--- config.mk ---
export PLATFORM = ihp-sg13g2
export DESIGN_NAME = ext_int_conditioner_flat
export DESIGN_NICKNAME = d
export VERILOG_FILES = /design/src/rtl/ext_int_pkg.sv /design/src/rtl/ext_int_conditioner_if.sv /design/src/rtl/ext_int_chan.sv /design/src/rtl/ext_int_conditioner.sv /design/src/flat_wrapper.sv
export SDC_FILE = /design/constraint.sdc
export NUM_CORES = 1
export LEC_CHECK = 0
export ABC_AREA = 1
export BUFFER_PORTS_ARGS = -buffer_cell sg13g2_buf_2
export CAP_MARGIN = 10
export CORE_ASPECT_RATIO = 1.4
export CORE_MARGIN = 20
export CORE_UTILIZATION = 40
export DETAILED_ROUTE_END_ITERATION = 7
export GPL_TIMING_DRIVEN = 0
export PLACE_DENSITY = 0.61
export SYNTH_ARGS = -nofsm -noshare
export SYNTH_HDL_FRONTEND = slang
export SYNTH_SLANG_ARGS = --single-unit
--- constraint.sdc ---
create_clock -name clock -period 1.8 [get_ports clock]
set_input_delay 0.36 -clock clock [delete_from_list [all_inputs] [get_ports clock]]
set_output_delay 0.36 -clock clock [all_outputs]
set_load 0.005 [all_outputs]
--- src/rtl/ext_int_pkg.sv ---
// ext_int_pkg
// Shared definitions for the external interrupt conditioner:
//   - edge_mode_e : per-channel edge selection (off / rising / falling / both)
//   - DB_W        : width of each channel's debounce counter
//   - edge_enabled: decides whether a detected transition is reported
package ext_int_pkg;

  localparam int DB_W = 16;

  typedef enum logic [1:0] {
    MODE_OFF  = 2'b00,
    MODE_RISE = 2'b01,
    MODE_FALL = 2'b10,
    MODE_BOTH = 2'b11
  } edge_mode_e;

  // A transition is reported only if the selected mode covers its direction.
  function automatic logic edge_enabled(input edge_mode_e mode,
                                        input logic rise,
                                        input logic fall);
    return (rise && (mode == MODE_RISE || mode == MODE_BOTH)) ||
           (fall && (mode == MODE_FALL || mode == MODE_BOTH));
  endfunction

endpackage

--- src/rtl/ext_int_conditioner_if.sv ---
// ext_int_conditioner_if
// Bundles the pin-side inputs and core-side outputs of the conditioner.
//   pins_in   : raw asynchronous pin levels, one per channel
//   mode      : 2 bits per channel, [2c+1:2c]
//   ack       : clears pending/overflow of a channel
//   int_pulse : one-cycle event pulse per channel
//   pending   : latched event flag per channel
//   overflow  : sticky "event while pending" flag per channel
//   level     : debounced pin level per channel
// master drives the pins/mode/ack side, slave is the conditioner itself.
interface ext_int_conditioner_if #(
  parameter int N_CH = 2
);
  logic [N_CH-1:0]   pins_in;
  logic [2*N_CH-1:0] mode;
  logic [N_CH-1:0]   ack;
  logic [N_CH-1:0]   int_pulse;
  logic [N_CH-1:0]   pending;
  logic [N_CH-1:0]   overflow;
  logic [N_CH-1:0]   level;

  modport master (
    output pins_in, mode, ack,
    input  int_pulse, pending, overflow, level
  );

  modport slave (
    input  pins_in, mode, ack,
    output int_pulse, pending, overflow, level
  );
endinterface

--- src/rtl/ext_int_chan.sv ---
// ext_int_chan
// One conditioned interrupt channel: 2-flop synchroniser, debounce filter,
// edge detection gated by mode, and pending/overflow bookkeeping.
// Ports:
//   clock, reset : system clock, synchronous active-high reset
//   pin_in       : raw asynchronous pin
//   mode         : edge selection for this channel
//   ack          : clears pending and overflow
//   int_pulse    : one-cycle event pulse
//   pending      : latched event flag
//   overflow     : event arrived while pending was already set
//   level        : debounced pin level
module ext_int_chan
  import ext_int_pkg::*;
#(
  parameter int   DEBOUNCE_CYCLES = 16,
  parameter logic IDLE_LEVEL      = 1'b0
) (
  input  logic       clock,
  input  logic       reset,
  input  logic       pin_in,
  input  edge_mode_e mode,
  input  logic       ack,
  output logic       int_pulse,
  output logic       pending,
  output logic       overflow,
  output logic       level
);

  localparam logic [DB_W-1:0] DB_LAST = DB_W'(DEBOUNCE_CYCLES - 1);

  logic            s1;
  logic            s2;
  logic            stable;
  logic            stable_d;
  logic [DB_W-1:0] cnt;
  logic            rise;
  logic            fall;
  logic            evt;
  logic            pending_q;
  logic            overflow_q;

  // Two-flop synchroniser; resets to the idle level so release is quiet.
  always_ff @(posedge clock) begin
    if (reset) begin
      s1 <= IDLE_LEVEL;
      s2 <= IDLE_LEVEL;
    end else begin
      s1 <= pin_in;
      s2 <= s1;
    end
  end

  // Debounce: a new level must be seen DEBOUNCE_CYCLES times in a row.
  // Any return to the stable level restarts the count, so it never wraps.
  always_ff @(posedge clock) begin
    if (reset) begin
      cnt    <= '0;
      stable <= IDLE_LEVEL;
    end else if (s2 == stable) begin
      cnt <= '0;
    end else if (cnt == DB_LAST) begin
      stable <= s2;
      cnt    <= '0;
    end else begin
      cnt <= cnt + DB_W'(1);
    end
  end

  // Previous stable level for edge detection.
  always_ff @(posedge clock) begin
    if (reset) begin
      stable_d <= IDLE_LEVEL;
    end else begin
      stable_d <= stable;
    end
  end

  // Event is built from registers only, so the pulse is glitch-free.
  // Mode is applied here, so changing it alone can never make an edge.
  always_comb begin
    rise = stable & ~stable_d;
    fall = ~stable & stable_d;
    evt  = edge_enabled(mode, rise, fall);
  end

  // An event beats a same-cycle ack; an ack that coincides with an event
  // still clears a previous overflow.
  always_ff @(posedge clock) begin
    if (reset) begin
      pending_q  <= 1'b0;
      overflow_q <= 1'b0;
    end else if (evt && pending_q && !ack) begin
      overflow_q <= 1'b1;
    end else if (evt) begin
      pending_q <= 1'b1;
      if (ack) begin
        overflow_q <= 1'b0;
      end
    end else if (ack) begin
      pending_q  <= 1'b0;
      overflow_q <= 1'b0;
    end
  end

  assign int_pulse = evt;
  assign pending   = pending_q;
  assign overflow  = overflow_q;
  assign level     = stable;

endmodule

--- src/rtl/ext_int_conditioner.sv ---
// ext_int_conditioner
// N_CH independent interrupt conditioning channels between the board pins
// and the core's external interrupt inputs.
// Ports:
//   clock : system clock (clock-wizard output)
//   reset : synchronous active-high reset
//   bus   : slave side of ext_int_conditioner_if (pins_in, mode, ack in;
//           int_pulse, pending, overflow, level out)
module ext_int_conditioner
  import ext_int_pkg::*;
#(
  parameter int              N_CH            = 2,
  parameter int              DEBOUNCE_CYCLES = 16,
  parameter logic [N_CH-1:0] IDLE_LEVEL      = '0
) (
  input logic                  clock,
  input logic                  reset,
  ext_int_conditioner_if.slave bus
);

  logic [N_CH-1:0] pulse_v;
  logic [N_CH-1:0] pending_v;
  logic [N_CH-1:0] overflow_v;
  logic [N_CH-1:0] level_v;

  for (genvar c = 0; c < N_CH; c++) begin : g_ch
    ext_int_chan #(
      .DEBOUNCE_CYCLES(DEBOUNCE_CYCLES),
      .IDLE_LEVEL     (IDLE_LEVEL[c])
    ) u_chan (
      .clock    (clock),
      .reset    (reset),
      .pin_in   (bus.pins_in[c]),
      .mode     (edge_mode_e'(bus.mode[2*c +: 2])),
      .ack      (bus.ack[c]),
      .int_pulse(pulse_v[c]),
      .pending  (pending_v[c]),
      .overflow (overflow_v[c]),
      .level    (level_v[c])
    );
  end

  assign bus.int_pulse = pulse_v;
  assign bus.pending   = pending_v;
  assign bus.overflow  = overflow_v;
  assign bus.level     = level_v;

endmodule

--- src/flat_wrapper.sv ---
// flat-port wrapper written by rule: the top's interface ports become plain ports
module ext_int_conditioner_flat import ext_int_pkg::*;
#(
  parameter int              N_CH            = 2,
  parameter int              DEBOUNCE_CYCLES = 16,
  parameter logic [N_CH-1:0] IDLE_LEVEL      = '0
)
  (clock, reset, bus_pins_in, bus_mode, bus_ack, bus_int_pulse, bus_pending, bus_overflow, bus_level);
  ext_int_conditioner_if #(.N_CH(N_CH)) bus_i ();
  input logic clock;
  input logic reset;
  input wire logic [$bits(bus_i.pins_in)-1:0] bus_pins_in;
  input wire logic [$bits(bus_i.mode)-1:0] bus_mode;
  input wire logic [$bits(bus_i.ack)-1:0] bus_ack;
  output wire logic [$bits(bus_i.int_pulse)-1:0] bus_int_pulse;
  output wire logic [$bits(bus_i.pending)-1:0] bus_pending;
  output wire logic [$bits(bus_i.overflow)-1:0] bus_overflow;
  output wire logic [$bits(bus_i.level)-1:0] bus_level;
  assign bus_i.pins_in = bus_pins_in;
  assign bus_i.mode = bus_mode;
  assign bus_i.ack = bus_ack;
  assign bus_int_pulse = bus_i.int_pulse;
  assign bus_pending = bus_i.pending;
  assign bus_overflow = bus_i.overflow;
  assign bus_level = bus_i.level;
  ext_int_conditioner #(.N_CH(N_CH), .DEBOUNCE_CYCLES(DEBOUNCE_CYCLES), .IDLE_LEVEL(IDLE_LEVEL)) u_core (.clock(clock), .reset(reset), .bus(bus_i));
endmodule
==> flow_summary_export.csv, run 1 <==
group,metric,value,unit
drt,wl_per_cell,15.75,um
sta,finalSetupViolations,0,
place,hpwl,3590,um
setup_path,cp.arrival,1.63,ns
drt,postRouteAntennaNets,0,
setup_path,cp-end-kind,"flop",
cts,clkTransAtPathRegs,0.04,ns
logic_synthesis,ys_ff_latch,44,
finish,stdcell_area,4316,sq um
sta,fin_crit_sh,0.8460,
cts,cts_buffer_depth,2,
grt,grt_pass1_vias,1451,
setup_path,rr_startpoint,"u_core.g_ch[1].u_chan.cnt[2]$_SDFF_PP0_",
cts,htreeDepth,3,
cts,cts-buffers-inserted,9,
drt,drc,0,
logic_synthesis,synth_cell_types,22,
power_and_ir_drop,comb_power_share,0.017,
grt,grt_use_total,0.04024,
logic_synthesis,ys_seq_area_frac,0.5864,
logic_synthesis,synth_top_area_share,0.5864,
drt,drt_pass1_iterations,4,
finish,insertedDiodeCount,0,
power_and_ir_drop,ir_worst_vdd,3040,uV
setup_path,critPathLaunchType,"flop",
power_and_ir_drop,power_frac_seq,0.754,
setup_path,crit_required,1.91,ns
cts,hold_buffers,0,
logic_synthesis,synth.largest_area_cell,"dfrbpq_1",
finish,final_cells,301,
outcome,outcome,"complete, no violations",
sta,fin_skew,0.004464,ns
sta,hold_viol_final,0,
cts,clk_latency,0.22,ns
finish,final_layout_size_suffix_gt1_frac,0.1362,
logic_synthesis,synthesis.area,3676,sq um
floorplanning,die_w,121.0,um
floorplanning,dieArea,18570,sq um
sta,maxSlewViolCount,0,
sta,maxSlewHeadroom,0.8955,
floorplanning,start_util,0.4158,
power_and_ir_drop,p_int,1.524,mW
setup_path,critical_path.startpoint,"u_core.g_ch[1].u_chan.cnt[2]$_SDFF_PP0_",
floorplanning,die_y,153.4,um
floorplanning,taps,0,
logic_synthesis,avgSynthCellArea,16.34,sq um
finish,fillers,548,
place,placed_cells,288,
sta,setup_tns,0,ns
cts,post-cts-setup-buffer-count,0,
drt,drt-total-wl,4741,um
cts,ctsRootBufferMaster,"buf_4",
floorplanning,rows,29,
floorplanning,io_pins,18,
cts,clock-sinks,44,
sta,fmaxAchievable,656.7,MHz
grt,antenna_found_initial,0,
finish,nets,309,
drt,vias,1422,
place,io_buffers,17,
flow_run,maxCapViolCount,0,
worst_hold_path,hp-start,"bus_ack[1]",
setup_path,cp_max_fo,5,
power_and_ir_drop,p_per_area,407.2,nW/um^2
power_and_ir_drop,p_leak,291.8,nW
sta,fin_crit,1.523,ns
place,place.gp.congestion,0.4886,
grt,grt_first_pass_wirelength,8157,um
logic_synthesis,ys_warn_count,1,
grt,grt_overflow,0,
sta,grt_setup_unrepaired,"no",
sta,drv_fanout,0,
logic_synthesis,netlist_instances,225,
logic_synthesis,netlist_top_cells_area,"dfrbpq_1 59%, nor2_1 8.3%, nor3_1 7.4%",
drt,viasPerCell,4.724,
setup_path,worstSetupPathType,"reg2reg",
floorplanning,core-area,8840,sq um
finish,areaGrowthSynthToFinish,17.42,%
place,placed_cell_area,4164,sq um
grt,grt_max_degree,9,
cts,cts_resized,0,
sta,worst_pin_slew,0.2621,ns
power_and_ir_drop,p_sw_frac,0.1326,
worst_hold_path,min-delay-path-class,"in2reg",
drt,drtIter0Drc,49,
power_and_ir_drop,p_sw,0.2330,mW
power_and_ir_drop,p_clk_frac,0.229,
cts,cts_tree,"done",
==> flip-flops by register name, indices dropped and copies added, names as in the netlist <==
name / cells
u_core.g_ch.u_chan.cnt: 32
u_core.g_ch.u_chan.pending: 2
u_core.g_ch.u_chan.level: 2
u_core.g_ch.u_chan.s2: 2
u_core.g_ch.u_chan.overflow: 2
u_core.g_ch.u_chan.stable_d: 2
u_core.g_ch.u_chan.s1: 2
==> worst paths after layout <==
check,endpoint,slack (ns),cells past startpoint
min,u_core.g_ch[1].u_chan.overflow$_SDFFE_PP0P_,0.26,2
max,u_core.g_ch[1].u_chan.cnt[15]$_SDFF_PP0_,0.28,9
min reg2reg,u_core.g_ch[0].u_chan.s2$_SDFF_PP0_,0.26,1
max reg2reg,u_core.g_ch[1].u_chan.cnt[15]$_SDFF_PP0_,0.28,9
==> logic make-up (layout without fill, tap and decap cells) <==
group,after synthesis,after routing,share of synthesized area
XOR/XNOR,2,2,0.007897
other,1,44,0.001974
AND/OR/NAND/NOR,129,129,0.3164
AO/OA/AOI/OAI,6,6,0.01481
flip-flops,44,44,0.5864
buffers and inverters,43,76,0.07256
==> cells in the final DEF, fill, tap and decap left out, drive strengths merged <==
| master | n |
|---|---|
| nor2b | 11 |
| nand3 | 5 |
| xnor2 | 2 |
| a21oi | 4 |
| tiehi | 44 |
| nand3b | 2 |
| nand4 | 5 |
| inv | 36 |
| nor3 | 36 |
| nor2 | 42 |
| dfrbpq | 44 |
| nand2 | 17 |
| nor4 | 5 |
| and2 | 3 |
| buf | 40 |
| nand2b | 3 |
| o21ai | 2 |
==> critical path, stage by stage (launching register included) <==
cell and delay [ns]:
dfrbpq_1 0.24, inv_8 0.04, nor3_2 0.16, nand4_1 0.21
nor3_2 0.16, nand4_1 0.21, nor3_2 0.18, nand2_2 0.09
nand2_2 0.04, nor2b_2 0.09
==> layer usage <==
| layer | GRT usage | wire length [um] |
|---|---|---|
| Metal4 | 0 | 73 |
| Metal5 | 0 | 0 |
| Metal2 | 0.1073 | 2821 |
| Metal3 | 0.05878 | 1847 |
==> power by group through the flow <==
stage	Sequential, mW	Clock [mW]	Combinational (mW)
3_5_place_dp	1.34	0	0.0285
5_1_grt	1.32	0.463	0.0340
3_3_place_gp	1.34	0	0.0272
6_report	1.33	0.403	0.0292
4_1_cts	1.32	0.425	0.0286
2_1_floorplan	1.34	0	0.0180
==> Yosys cell counts <==
master	n
nand3b_1	2
o21ai_1	2
nand4_1	5
nand2_1	12
nand3_1	5
a21oi_1	4
dfrbpq_1	44
nor2_1	42
nand2b_1	2
nor2b_1	9
nor2b_2	2
nand2_2	5
nand2b_2	1
nor3_2	6
nor4_1	5
xnor2_1	2
tiehi	1
nor3_1	30
inv_8	1
inv_1	31
buf_1	11
and2_1	3
==> per-stage QoR <==
step / setup slack (ns) / hold slack (ns) / utilization / total power, mW
after global routing: 0.1081 / 0.2455 / 0.4883 / 1.820
after detailed placement: 0.2784 / 0.2515 / 0.4711 / 1.371
after floorplan: 0.4560 / 0.2464 / - / 1.360
after CTS: 0.2523 / 0.2428 / 0.4883 / 1.778
after global placement: 0.2823 / 0.2497 / 0.4686 / 1.370
final: 0.2772 / 0.2569 / 0.4883 / 1.758
==> layout make-up <==
class                      instances  area [sq um]  area share
buffer                            11         79.83     0.01850
inverter                          32         186.9     0.04330
multi-input combinational        137          1246      0.2888
tie                               44         319.3     0.07398
clock inverter                     4         21.77    0.005044
timing repair buffer              20         176.0     0.04077
sequential                        44          2156      0.4994
clock buffer                       9         130.6     0.03026
Note: power is estimated with default switching activity, not from simulation.
==> run 2: changes to the inputs <==
==> constraint.sdc (replaced) <==
create_clock -name clock -period 1.6 [get_ports clock]
set_input_delay 0.32 -clock clock [delete_from_list [all_inputs] [get_ports clock]]
set_output_delay 0.32 -clock clock [all_outputs]
set_load 0.005 [all_outputs]
==> run 2 against run 1 <==
Against the previous run:
- worst hold slack got worse by 0.040 ns
- largest cell class unchanged
- largest power group unchanged
- routed wire length up 3.1%
- first-iteration DRC count increased by 24%
==> flow_summary_export.csv, run 2 (synthesis gave the netlist of run 1 again) <==
group,metric,value,unit
drt,drt_pass1_iterations,4,
grt,busiest_layer,"Metal2",
power_and_ir_drop,p_total,1.978,mW
floorplanning,taps,0,
power_and_ir_drop,p_clk_frac,0.229,
setup_path,worstPathBufferInverterCount,1,
finish,largest_reg_flops,32,
power_and_ir_drop,p_int,1.715,mW
finish,final_common_cell,"tiehi",
floorplanning,rows,29,
power_and_ir_drop,p_sw,0.2619,mW
sta,hold_viol_final,0,
sta,worst_pin_slew,0.1812,ns
floorplanning,io_pins,18,
drt,vias,1473,
place,place.gp.congestion,0.4886,
sta,fin_crit_sh,0.9518,
cts,cts_buffer_depth,2,
cts,ctsRootBufferMaster,"buf_4",
place,hpwl,3590,um
drt,wl_per_cell,15.72,um
sta,maxSlewHeadroom,0.9278,
setup_path,cp.arrival,1.63,ns
setup_path,crit_required,1.71,ns
finish,nets,319,
cts,cts_tree,"done",
setup_path,cp_slowest_cell,"nand4_1",
worst_hold_path,min-delay-path-class,"in2reg",
flow_run,maxCapViolCount,0,
grt,grt_overflow,0,
setup_path,worstSetupPathType,"reg2reg",
setup_path,reg2reg_slack,0.08,ns
grt,grt_pass1_vias,1451,
floorplanning,dieArea,18570,sq um
finish,fillers,549,
grt,use_metal2,0.1073,
finish,mostFrequentLayoutCells,"44 x tiehi, 42 x nor2_1, 41 x dfrbpq_1",
floorplanning,start_util,0.4158,
worst_hold_path,hp-start,"bus_ack[1]",
power_and_ir_drop,p_sw_frac,0.1324,
sta,fin_crit,1.523,ns
finish,top_register,"u_core.g_ch.u_chan.cnt",
floorplanning,die_w,121.0,um
drt,viasPerCell,4.736,
finish,final_layout_size_suffix_gt1_frac,0.1576,
power_and_ir_drop,power_frac_seq,0.754,
setup_path,critical_path.startpoint,"u_core.g_ch[1].u_chan.cnt[0]$_SDFF_PP0_",
drt,drt-total-wl,4889,um
sta,finalSetupViolations,0,
place,io_buffers,17,
finish,final_cells,311,
cts,clkTransAtPathRegs,0.04,ns
drt,drtIter0Drc,61,
grt,grt_max_degree,9,
place,placed_cells,288,
cts,htreeDepth,3,
cts,clock-sinks,44,
power_and_ir_drop,p_per_area,447.6,nW/um^2
cts,clk_latency,0.22,ns
setup_path,critPathLaunchType,"flop",
setup_path,slowest_delay,0.21,ns
grt,antenna_found_initial,0,
setup_path,cp-end-kind,"flop",
grt,grt_use_total,0.04024,
power_and_ir_drop,ir_worst_vdd,3430,uV
floorplanning,core-area,8840,sq um
power_and_ir_drop,p_leak,285.1,nW
sta,setup_slack,0.07712,ns
sta,drv_fanout,0,
sta,fmaxAchievable,656.7,MHz
sta,fin_skew,0.003875,ns
sta,maxSlewViolCount,0,
finish,areaGrowthSynthToFinish,20.19,%
floorplanning,die_y,153.4,um
grt,grt_first_pass_wirelength,8157,um
setup_path,cp_max_fo,4,
sta,grt_setup_unrepaired,"yes",
power_and_ir_drop,comb_power_share,0.017,
drt,postRouteAntennaNets,0,
drt,drc,0,
cts,cts-buffers-inserted,9,
grt,grt_use_metal3,0.05878,
outcome,outcome,"complete, no violations",
place,post-place-ws,0.07835,ns
finish,insertedDiodeCount,0,
setup_path,crit_chain,"nand2_2 > nor3_2 > nand4_1 > nor3_2 > nand4_1 > buf_2 > nor3_2 > nand2_2 > nand2_2 > nor2b_2",
setup_path,cp_top_family,"simple AND/OR/NAND/NOR gates",
cts,hold_buffers,0,
grt,metal4_usage,0,
setup_path,rr_startpoint,"u_core.g_ch[1].u_chan.cnt[0]$_SDFF_PP0_",
[run 2: layer usage]
| metal | share of wire | vias up | wire length [um] |
|---|---|---|---|
| Metal1 | - | 875 | - |
| Metal2 | 0.60 | 581 | 2912 |
| Metal3 | 0.39 | 17 | 1885 |
| Metal4 | 0.019 | 0 | 91 |
| Metal5 | 0 | - | 0 |
[run 2: final cells by class]
cell class / count / area (sq um) / share of cell area
clock inverter: 4 / 21.77 / 0.004928
tie: 44 / 319.3 / 0.07228
sequential: 44 / 2161 / 0.4891
timing repair buffer: 30 / 254.0 / 0.05749
multi-input combinational: 137 / 1265 / 0.2862
inverter: 32 / 186.9 / 0.04230
clock buffer: 9 / 130.6 / 0.02957
buffer: 11 / 79.83 / 0.01807
[run 2: what timing repair did]
item                       CTS  global route
setup endpoints to repair    0            12
setup buffers                0            10
gates resized for setup      0             6
[run 2: final timing paths]
| kind | to | depth (start not counted) |
|---|---|---|
| worst max-delay path | u_core.g_ch[1].u_chan.cnt[15]$_SDFF_PP0_ | 10 |
| worst min-delay path | u_core.g_ch[1].u_chan.overflow$_SDFFE_PP0P_ | 2 |
| worst max register to register | u_core.g_ch[1].u_chan.cnt[15]$_SDFF_PP0_ | 10 |
| worst min register to register | u_core.g_ch[0].u_chan.s2$_SDFF_PP0_ | 1 |
[run 2: power groups by stage]
stage | registers, mW | clock network [mW] | logic, mW
detailed placement | 1.51 | 0 | 0.0321
floorplan | 1.51 | 0 | 0.0203
global route | 1.49 | 0.523 | 0.0383
global placement | 1.51 | 0 | 0.0306
finish | 1.49 | 0.453 | 0.0330
CTS | 1.49 | 0.478 | 0.0321
[run 2: per-stage QoR]
stage                     hold WS, ns  utilization  cell area (sq um)  setup TNS, ns
after floorplan                0.2464            -               3988              0
after global placement         0.2497       0.4686               4142              0
after detailed placement       0.2515       0.4711               4164              0
after CTS                      0.2028       0.4883               4316              0
after global routing           0.2055       0.4998               4418       -0.07712
final                          0.2169       0.4998               4418              0
==> run 3: changes to the inputs <==
--- a/config.mk
+++ b/config.mk
@@ -5,7 +5,7 @@
 export SDC_FILE = /design/constraint.sdc
 export NUM_CORES = 1
 export LEC_CHECK = 0
-export ABC_AREA = 1
+export ABC_AREA = 0
 export BUFFER_PORTS_ARGS = -buffer_cell sg13g2_buf_2
 export CAP_MARGIN = 10
 export CORE_ASPECT_RATIO = 1.4
@@ -13,7 +13,6 @@
 export CORE_UTILIZATION = 40
 export DETAILED_ROUTE_END_ITERATION = 7
 export GPL_TIMING_DRIVEN = 0
-export PLACE_DENSITY = 0.61
 export SYNTH_ARGS = -nofsm -noshare
 export SYNTH_HDL_FRONTEND = slang
 export SYNTH_SLANG_ARGS = --single-unit
==> run 3 against run 2 <==
Against the previous run:
- routed wire length up 6.1%
- worst setup slack improved by 0.25 ns
- utilization fell by 0.21 points
- first-iteration DRC count increased by 30%
- die area rose by 2.8%
- sequential power about the same
- clock skew up 0.0035 ns
- critical path depth is 4 lower
- area after synthesis grew 4.0%
- critical path type unchanged
- total power grew 0.42%
- register-to-register slack better by 0.25 ns
- global-route usage is essentially flat
==> flow_summary_export.csv, run 3 <==
group,metric,value,unit
finish,areaGrowthSynthToFinish,17.13,%
setup_path,cp.arrival,1.38,ns
logic_synthesis,ys_seq_area_frac,0.5638,
sta,hold_viol_final,0,
floorplanning,rows,29,
outcome,outcome,"complete, no violations",
logic_synthesis,netlist_top_cells_area,"dfrbpq_1 56%, xnor2_1 8.0%, nor2_1 6.5%",
grt,grt_use_total,0.04032,
logic_synthesis,ys_warn_count,1,
sta,fin_skew,0.007404,ns
floorplanning,die_w,122.6,um
drt,drt-total-wl,5189,um
cts,clock-sinks,44,
sta,maxSlewViolCount,0,
sta,finalSetupViolations,0,
sta,fmaxAchievable,785.3,MHz
setup_path,critPathLaunchType,"flop",
place,hpwl,3825,um
finish,nets,297,
flow_run,maxCapViolCount,0,
drt,metal3_length,1740,um
grt,antenna_found_initial,0,
cts,cts_tree,"done",
logic_synthesis,synth_top_area_share,0.5638,
cts,cts-buffers-inserted,9,
drt,vias,1480,
finish,fillers,549,
place,io_buffers,17,
finish,final_layout_size_suffix_gt1_frac,0.1107,
cts,ctsRootBufferMaster,"buf_4",
grt,grt_overflow,0,
floorplanning,start_util,0.4249,
drt,postRouteAntennaNets,0,
setup_path,cp-end-kind,"flop",
sta,setup_slack,0.3266,ns
power_and_ir_drop,ir_worst_vdd,5851,uV
finish,largest_reg_flops,32,
power_and_ir_drop,p_leak,291.9,nW
worst_hold_path,min-delay-path-class,"in2reg",
logic_synthesis,avgSynthCellArea,18.12,sq um
finish,stdcell_area,4478,sq um
floorplanning,io_pins,18,
floorplanning,core-area,8998,sq um
logic_synthesis,ys_ff_latch,44,
floorplanning,taps,0,
floorplanning,dieArea,19090,sq um
drt,wl_per_cell,17.96,um
setup_path,reg2reg_slack,0.33,ns
grt,grt_max_degree,9,
sta,maxSlewHeadroom,0.8842,
cts,hold_buffers,0,
cts,htreeDepth,3,
power_and_ir_drop,p_per_area,443.5,nW/um^2
cts,post-cts-setup-buffer-count,0,
finish,insertedDiodeCount,0,
sta,setup_tns,0,ns
logic_synthesis,synth.most_common_cell,"dfrbpq_1",
floorplanning,die_y,155.7,um
logic_synthesis,synth_ff_type,"dfrbpq_1",
logic_synthesis,netlist_instances,211,
place,post-place-ws,0.3179,ns
logic_synthesis,synthTopCellsByCount,"44 x dfrbpq_1, 34 x nor2_1, 21 x xnor2_1",
grt,grt_pass1_vias,1440,
logic_synthesis,synth.largest_area_cell,"dfrbpq_1",
power_and_ir_drop,p_total,1.986,mW
grt,grt_first_pass_wirelength,8532,um
finish,fin_util,0.4977,
sta,fin_crit_sh,0.7959,
logic_synthesis,synth_cell_types,25,
sta,hold_slack,0.2077,ns
sta,worst_pin_slew,0.2903,ns
finish,final_cells,289,
finish,top_register,"u_core.g_ch.u_chan.cnt",
setup_path,crit_required,1.71,ns
setup_path,worstSetupPathType,"reg2reg",
finish,mostFrequentLayoutCells,"44 x dfrbpq_1, 44 x tiehi, 34 x nor2_1",
drt,wl_metal4,91,um
sta,drv_fanout,0,
sta,grt_setup_unrepaired,"no",
place,place.gp.congestion,0.4636,
drt,drt_pass1_iterations,4,
place,placed_cell_area,4326,sq um
cts,clkTransAtPathRegs,0.05,ns
cts,clk_latency,0.23,ns
drt,metal2Wirelength,3358,um
cts,cts_buffer_depth,2,
setup_path,cp_max_fo,8,
drt,drtIter0Drc,79,
cts,cts_resized,0,
drt,drc,0,
drt,viasPerCell,5.121,
sta,fin_crit,1.273,ns
place,placed_cells,276,
logic_synthesis,synthesis.area,3823,sq um
[run 3: changes by cell type in the layout (fill, tap and decap cells not counted), moves of 5 or more]
cell / before / now
xnor2_1: 2 / 21
nor3_2: 7 / 0
nor4_1: 4 / 15
xor2_1: 0 / 10
nor2_1: 42 / 34
nand2_2: 5 / 0
buf_1: 21 / 16
nor3_1: 29 / 8
inv_1: 35 / 12
[run 3: power by group]
| group | internal, mW | switching [mW] |
|---|---|---|
| Sequential | 1.49 | 0.00229 |
| Clock | 0.214 | 0.244 |
| Combinational | 0.0136 | 0.0222 |
[run 3: kinds of logic (layout without fill, tap and decap cells)]
group | Yosys count | count (layout) | share of synthesized area
compound gates | 8 | 8 | 0.01898
xor+xnor | 31 | 31 | 0.1177
buf+inv | 23 | 58 | 0.04936
flops | 44 | 44 | 0.5638
mux | 2 | 2 | 0.009967
other cells | 1 | 44 | 0.001898
simple gates | 102 | 102 | 0.2383
[run 3: routing by layer]
layer	global-route usage	share of wire	up-vias
Metal5	0	0	-
Metal4	0	0.018	0
Metal3	0.05111	0.34	19
Metal2	0.1204	0.65	616
Metal1	-	-	845
[run 3: layout make-up]
| type | instances | area, sq um | area share |
|---|---|---|---|
| clock inverter | 4 | 21.77 | 0.004862 |
| sequential | 44 | 2156 | 0.4814 |
| buffer | 15 | 145.2 | 0.03241 |
| inverter | 8 | 43.55 | 0.009724 |
| multi-input combinational | 143 | 1471 | 0.3286 |
| clock buffer | 9 | 130.6 | 0.02917 |
| timing repair buffer | 22 | 190.5 | 0.04254 |
| tie | 44 | 319.3 | 0.07131 |
[run 3: final timing paths]
path | startpoint | end | cells after the start
hold / removal | bus_ack[1] | u_core.g_ch[1].u_chan.overflow$_SDFFE_PP0P_ | 2
setup reg to reg | u_core.g_ch[0].u_chan.cnt[12]$_SDFF_PP0_ | u_core.g_ch[0].u_chan.cnt[5]$_SDFF_PP0_ | 6
setup / recovery | u_core.g_ch[0].u_chan.cnt[12]$_SDFF_PP0_ | u_core.g_ch[0].u_chan.cnt[5]$_SDFF_PP0_ | 6
hold reg to reg | u_core.g_ch[0].u_chan.s1$_SDFF_PP0_ | u_core.g_ch[0].u_chan.s2$_SDFF_PP0_ | 1
[run 3: critical path, cell delays in order, from the launching register on]
cell,delay [ns]
dfrbpq_1,0.22
nor4_1,0.22
nand4_1,0.23
nand2b_1,0.14
buf_8,0.11
buf_1,0.16
nor2_1,0.07
